### config.mk
export PLATFORM = asap7
export DESIGN_NAME = mem_arbiter
export DESIGN_NICKNAME = d
export VERILOG_FILES = /design/src/rtl/mem_arb_pkg.sv /design/src/rtl/mem_arbiter.sv
export SDC_FILE = /design/constraint.sdc
export NUM_CORES = 1
export LEC_CHECK = 0
export BUFFER_PORTS_ARGS = -buffer_cell BUFx4_ASAP7_75t_R
export CAP_MARGIN = 20
export CORE_MARGIN = 0.5
export CORE_UTILIZATION = 32
export CORNER = TC
export CTS_CLUSTER_DIAMETER = 8
export DETAILED_ROUTE_END_ITERATION = 12
export MAX_ROUTING_LAYER = M5
export PLACE_DENSITY = 0.58
export SETUP_SLACK_MARGIN = 5.0
export SLEW_MARGIN = 20
export SYNTH_ARGS = -nofsm -noshare
export SYNTH_HDL_FRONTEND = slang
export SYNTH_SLANG_ARGS = --single-unit
### constraint.sdc
# times in ps, capacitances in fF
create_clock -name i_clk -period 355 [get_ports i_clk]
set_input_delay 0 -clock i_clk [delete_from_list [all_inputs] [get_ports i_clk]]
set_output_delay 0 -clock i_clk [all_outputs]
set_load 1 [all_outputs]
### src/rtl/mem_arb_pkg.sv
// rtl/mem_arb_pkg.sv - shared types and defaults for the memory arbiter
package mem_arb_pkg;

    typedef enum logic [1:0] {
        ARB_IDLE,
        ARB_BUSY_IF,
        ARB_BUSY_DM
    } arb_state_t;

    typedef enum logic {
        SRC_IF,
        SRC_DM
    } arb_src_t;

    localparam int DEFAULT_TIMEOUT = 16;

endpackage

### src/rtl/mem_arbiter.sv
// rtl/mem_arbiter.sv - round-robin arbiter of fetch and data ports onto one single-port memory
module mem_arbiter
    import mem_arb_pkg::*;
#(
    parameter int TIMEOUT = DEFAULT_TIMEOUT
) (
    input  logic        i_clk,
    input  logic        i_rst,
    input  logic        i_if_req,
    input  logic [31:0] i_if_addr,
    output logic        o_if_gnt,
    output logic        o_if_rvalid,
    output logic [31:0] o_if_rdata,
    input  logic        i_dm_req,
    input  logic        i_dm_we,
    input  logic [31:0] i_dm_addr,
    input  logic [31:0] i_dm_wdata,
    output logic        o_dm_gnt,
    output logic        o_dm_rvalid,
    output logic [31:0] o_dm_rdata,
    output logic        o_mem_req,
    output logic        o_mem_we,
    output logic [31:0] o_mem_addr,
    output logic [31:0] o_mem_wdata,
    input  logic        i_mem_ack,
    input  logic [31:0] i_mem_rdata,
    output logic        o_err
);

    localparam logic [15:0] WAIT_LIMIT = 16'(TIMEOUT - 1);

    arb_state_t  state;
    arb_state_t  state_next;
    arb_src_t    last_src;
    logic [15:0] wait_cnt;
    logic        gnt_if;
    logic        gnt_dm;
    logic        done;
    logic        timed_out;

    always_ff @(posedge i_clk) begin
        if (i_rst) begin
            state <= ARB_IDLE;
        end else begin
            state <= state_next;
        end
    end

    // Grants are only issued from IDLE; on a tie the port not served last wins.
    always_comb begin
        state_next = state;
        gnt_if     = 1'b0;
        gnt_dm     = 1'b0;
        done       = 1'b0;
        timed_out  = 1'b0;
        case (state)
            ARB_IDLE: begin
                if (!i_rst) begin
                    if (i_if_req && i_dm_req) begin
                        gnt_dm = (last_src == SRC_IF);
                        gnt_if = (last_src == SRC_DM);
                    end else begin
                        gnt_if = i_if_req;
                        gnt_dm = i_dm_req;
                    end
                end
                if (gnt_if) begin
                    state_next = ARB_BUSY_IF;
                end else if (gnt_dm) begin
                    state_next = ARB_BUSY_DM;
                end
            end
            default: begin
                // An ack on the limit cycle wins over the timeout.
                if (i_mem_ack) begin
                    done       = 1'b1;
                    state_next = ARB_IDLE;
                end else if (wait_cnt == WAIT_LIMIT) begin
                    timed_out  = 1'b1;
                    state_next = ARB_IDLE;
                end
            end
        endcase
    end

    assign o_if_gnt  = gnt_if;
    assign o_dm_gnt  = gnt_dm;
    assign o_mem_req = (state != ARB_IDLE);

    always_ff @(posedge i_clk) begin
        if (i_rst) begin
            last_src    <= SRC_IF;
            wait_cnt    <= '0;
            o_mem_we    <= 1'b0;
            o_mem_addr  <= '0;
            o_mem_wdata <= '0;
            o_if_rvalid <= 1'b0;
            o_if_rdata  <= '0;
            o_dm_rvalid <= 1'b0;
            o_dm_rdata  <= '0;
            o_err       <= 1'b0;
        end else begin
            o_if_rvalid <= 1'b0;
            o_dm_rvalid <= 1'b0;
            o_err       <= timed_out;
            if (gnt_if || gnt_dm) begin
                o_mem_addr  <= gnt_if ? i_if_addr : i_dm_addr;
                o_mem_we    <= gnt_dm & i_dm_we;
                o_mem_wdata <= gnt_dm ? i_dm_wdata : 32'h0;
                last_src    <= gnt_if ? SRC_IF : SRC_DM;
                wait_cnt    <= '0;
            end else if (state != ARB_IDLE && !i_mem_ack) begin
                wait_cnt <= wait_cnt + 16'd1;
            end
            if (done || timed_out) begin
                if (state == ARB_BUSY_IF) begin
                    o_if_rvalid <= 1'b1;
                    o_if_rdata  <= done ? i_mem_rdata : 32'h0;
                end else begin
                    o_dm_rvalid <= 1'b1;
                    o_dm_rdata  <= done ? i_mem_rdata : 32'h0;
                end
            end
        end
    end

endmodule

==> impl_metrics.env <==
export IMPL_grt_first_pass_wirelength_microns=4970
export IMPL_viasPerCell=6.481
export IMPL_maxSlewViolCount=0
export IMPL_regArea_sq_um=44.05
export IMPL_finalSetupViolCount=0
export IMPL_synth_warnings=1
export IMPL_vias=11330
export IMPL_path_delay_family="simple AND/OR/NAND/NOR gates"
export IMPL_routedWlPerCell_microns=1.974
export IMPL_drt_first_pass_iters=5
export IMPL_place_congestion=0.6181
export IMPL_ir_drop_uv=3573
export IMPL_netlist_instances=889
export IMPL_startpoint="state[1]"
export IMPL_io_pins=269
export IMPL_num_rows=70
export IMPL_finalCritPeriodShare=0.9706
export IMPL_worstPathMaxFanout=99
export IMPL_worstPathArrival_ps=418
export IMPL_synth_comb_area_leader="compound AO/OA/AOI/OAI gates"
export IMPL_r2r_slack_ps=10
export IMPL_synth_fa_ha_area_frac=0
export IMPL_finalInstanceArea_sq_um=185.2
export IMPL_synth_simple_gate_area_share=0.1974
export IMPL_syn_area_per_cell_sq_um=0.1307
export IMPL_gr_total_overflow=0
export IMPL_start_util=0.3233
export IMPL_cts_tree="built"
export IMPL_leakage_uw=0.1832
export IMPL_area_delta_synth_final_pct=59.47
export IMPL_synthTopCellsByArea="DFFHQNx1, AO32x1, OA31x2, INVx1, NOR2x1"
export IMPL_cap_viol_max_count=0
export IMPL_syn_area_sq_um=116.2
export IMPL_drc=0
export IMPL_violations="hold timing"
export IMPL_synth_xor_area_share=0.004142
export IMPL_rsz0062_at_grt="no"
export IMPL_final_layout_size_suffix_gt1_frac=0.5771
export IMPL_placed_area_sq_um=142.8
export IMPL_multi_input_area_sq_um=59.11
export IMPL_tns_ps=0
export IMPL_dieArea_sq_um=402.1
export IMPL_worstSkewPairLatency_ps=87
export IMPL_clk_pin_slew_ps=18
export IMPL_grt_max_degree=102
export IMPL_clock_path_buffers=2
export IMPL_crit_end="o_mem_addr[26]"
export IMPL_critPathLaunchType="register"
export IMPL_cts_buffers=17
export IMPL_power_frac_comb=0.284
export IMPL_cp_required_ps=429
export IMPL_cts_sinks=151
export IMPL_hold_depth=4
export IMPL_nets=1729
export IMPL_root_buffer="BUFx4"
export IMPL_syn_nets=1023
export IMPL_hpwl_microns=2013
export IMPL_synth_top_cell_area_share=0.3791
export IMPL_synth_seq_cells=151
export IMPL_ff2ff_path_depth=6
export IMPL_die_height_microns=20.05
export IMPL_period_minus_slack_ps=344.5
export IMPL_yosysSeqAreaShare=0.3791
export IMPL_intPower_uw=1231
export IMPL_relSlewSlack=0.1304
export IMPL_coreArea_sq_um=359.3
export IMPL_r2r_start="state[1]"
export IMPL_fillCellCount=1677
export IMPL_switching_power_uw=466.3
export IMPL_diodes=0
export IMPL_die_x_microns=20.05
export IMPL_synth_compound_area_frac=0.3073
export IMPL_cpMostUsedCell="BUFx2"
export IMPL_grt_use_total=0.1248
export IMPL_cts_htree_levels=4
export IMPL_grt_pass1_vias=9796
export IMPL_worst_slack_ps=10.45
export IMPL_detailedPlace_worstSlack_ps=49.47
export IMPL_synth_distinct_cells=34
export IMPL_drtAntennaViolNets=0
export IMPL_power_uw=1697
export IMPL_p_sw_frac=0.2748
export IMPL_finalHoldViolCount=5
export IMPL_share_seq_of_total_power=0.368
export IMPL_outcome="finished with violations"
export IMPL_yosys_area_top_type="DFFHQNx1"
export IMPL_fin_skew_ps=5.788
export IMPL_end_kind="register"
export IMPL_wl_microns=3451
export IMPL_hp_class="input port to register"
export IMPL_hold_ws_ps=-3.311
export IMPL_slowest_delay_ps=75
export IMPL_cp_cell_sequence="AND2x4 -> BUFx6f -> AND3x1 -> BUFx2 -> OA31x2 -> BUFx2"
export IMPL_worst_path_buf_inv=3
export IMPL_port_buffers=268
export IMPL_drtIter0Drc=331
export IMPL_clkPwrFrac=0.348
export IMPL_max_freq_ghz=2.902
export IMPL_critPathSlowestCell="DFFHQNx2"
export IMPL_power_density_mw_per_mm2=9161
export IMPL_crit_type="register to register"
export IMPL_worst_pin_slew_ps=278.3
export IMPL_r2r_end="o_mem_addr[26]"
export IMPL_cp_depth=6
[cell usage in the layout, fill, tap and decap left out, drive strengths merged, types with 32 or more instances in the layout]
cell / instances
AOI22: 33
AOI211: 32
INV: 156
NOR2: 68
AO221: 32
DFFHQN: 151
NAND2: 37
OA31: 32
OR2: 65
AO32: 64
AO21: 41
AND3: 44
BUF: 793
[sequential cells by signal, summed over array words and instances, names as in the netlist, 2 cells and up]
name	flops
state	2
wait_cnt	16
o_mem_wdata	32
o_if_rdata	32
o_dm_rdata	32
o_mem_addr	32
[power groups by stage]
stage / clock network, uW / logic [uW] / registers [uW]
floorplan: 0 / 213 / 635
global placement: 0 / 355 / 641
detailed placement: 0 / 355 / 641
CTS: 595 / 427 / 624
global route: 612 / 503 / 627
finish: 591 / 482 / 624
[metrics by stage]
step	std cells	util
after floorplan	889	-
after global placement	1228	0.3974
after detailed placement	1228	0.3974
after CTS	1515	0.4682
after global routing	1748	0.5156
final	1748	0.5156
[kinds of logic (layout without fill, tap and decap cells)]
| group | count (synthesis) | count (layout) |
|---|---|---|
| flip-flops | 151 | 151 |
| XOR/XNOR | 3 | 3 |
| buffers and inverters | 231 | 950 |
| AO/OA/AOI/OAI | 251 | 251 |
| AND/OR/NAND/NOR | 253 | 253 |
[worst min path at each step]
stage / to / startpoint
2_1_floorplan: o_if_rdata[0] / i_mem_rdata[0]
3_3_place_gp: o_if_rdata[25] / i_mem_rdata[25]
3_5_place_dp: o_if_rdata[1] / i_mem_rdata[1]
4_1_cts: o_mem_addr[16] / i_dm_addr[16]
5_1_grt: o_dm_rvalid / i_mem_ack
6_report: o_dm_rdata[16] / i_rst
[layer usage]
layer,track usage,vias up,routed length (microns)
M7,-,-,0
M6,-,0,0
M5,0.02659,0,105
M4,0.05274,146,426
M3,0.1820,758,1667
M2,0.2106,5919,1252
M1,-,4506,-
[tightest hold or removal path, delay by kind of cell]
| kind | cells | cell delay (ps) |
|---|---|---|
| buffers and inverters | 2 | 55 |
| AO/OA/AOI/OAI | 1 | 20 |
| AND/OR/NAND/NOR | 1 | 17 |
[cell usage after synthesis]
master    instances
NOR3x1            3
AOI21x1           5
OAI21x1           2
OA211x2           5
INVx2             1
AO21x1           41
OR2x2            65
NAND2x1          37
AO31x2            4
AND2x4            1
OR3x1             7
OA31x2           32
AND2x2            9
DFFHQNx1        151
INVx1           145
AND5x1            1
AOI211x1         32
NOR2x1           68
AND4x1            9
AND5x2            1
AO221x1          32
XNOR2x2           2
INVx3             1
AOI22x1          33
BUFx2            71
BUFx6f            4
AND3x1           44
OR4x1             5
BUFx3             9
OA221x2           1
XOR2x2            1
OR5x1             2
OR4x2             1
AO32x1           64
[cell type report]
cell class | count | area share
inverters | 147 | 0.03518
flip-flops and latches | 151 | 0.2378
multi-input cells | 507 | 0.3191
clock inverters | 10 | 0.006848
well taps | 140 | 0.02204
clock buffers | 22 | 0.02999
repair buffers | 771 | 0.3491
[repair_timing]
action                                  in CTS  in global routing
endpoints found under the hold margin      138                104
hold buffers                               255                232
gates resized for setup                      2                  2
endpoints found under the setup margin       1                  1
setup buffers                                0                  1
(Power assumes the default switching activity.)
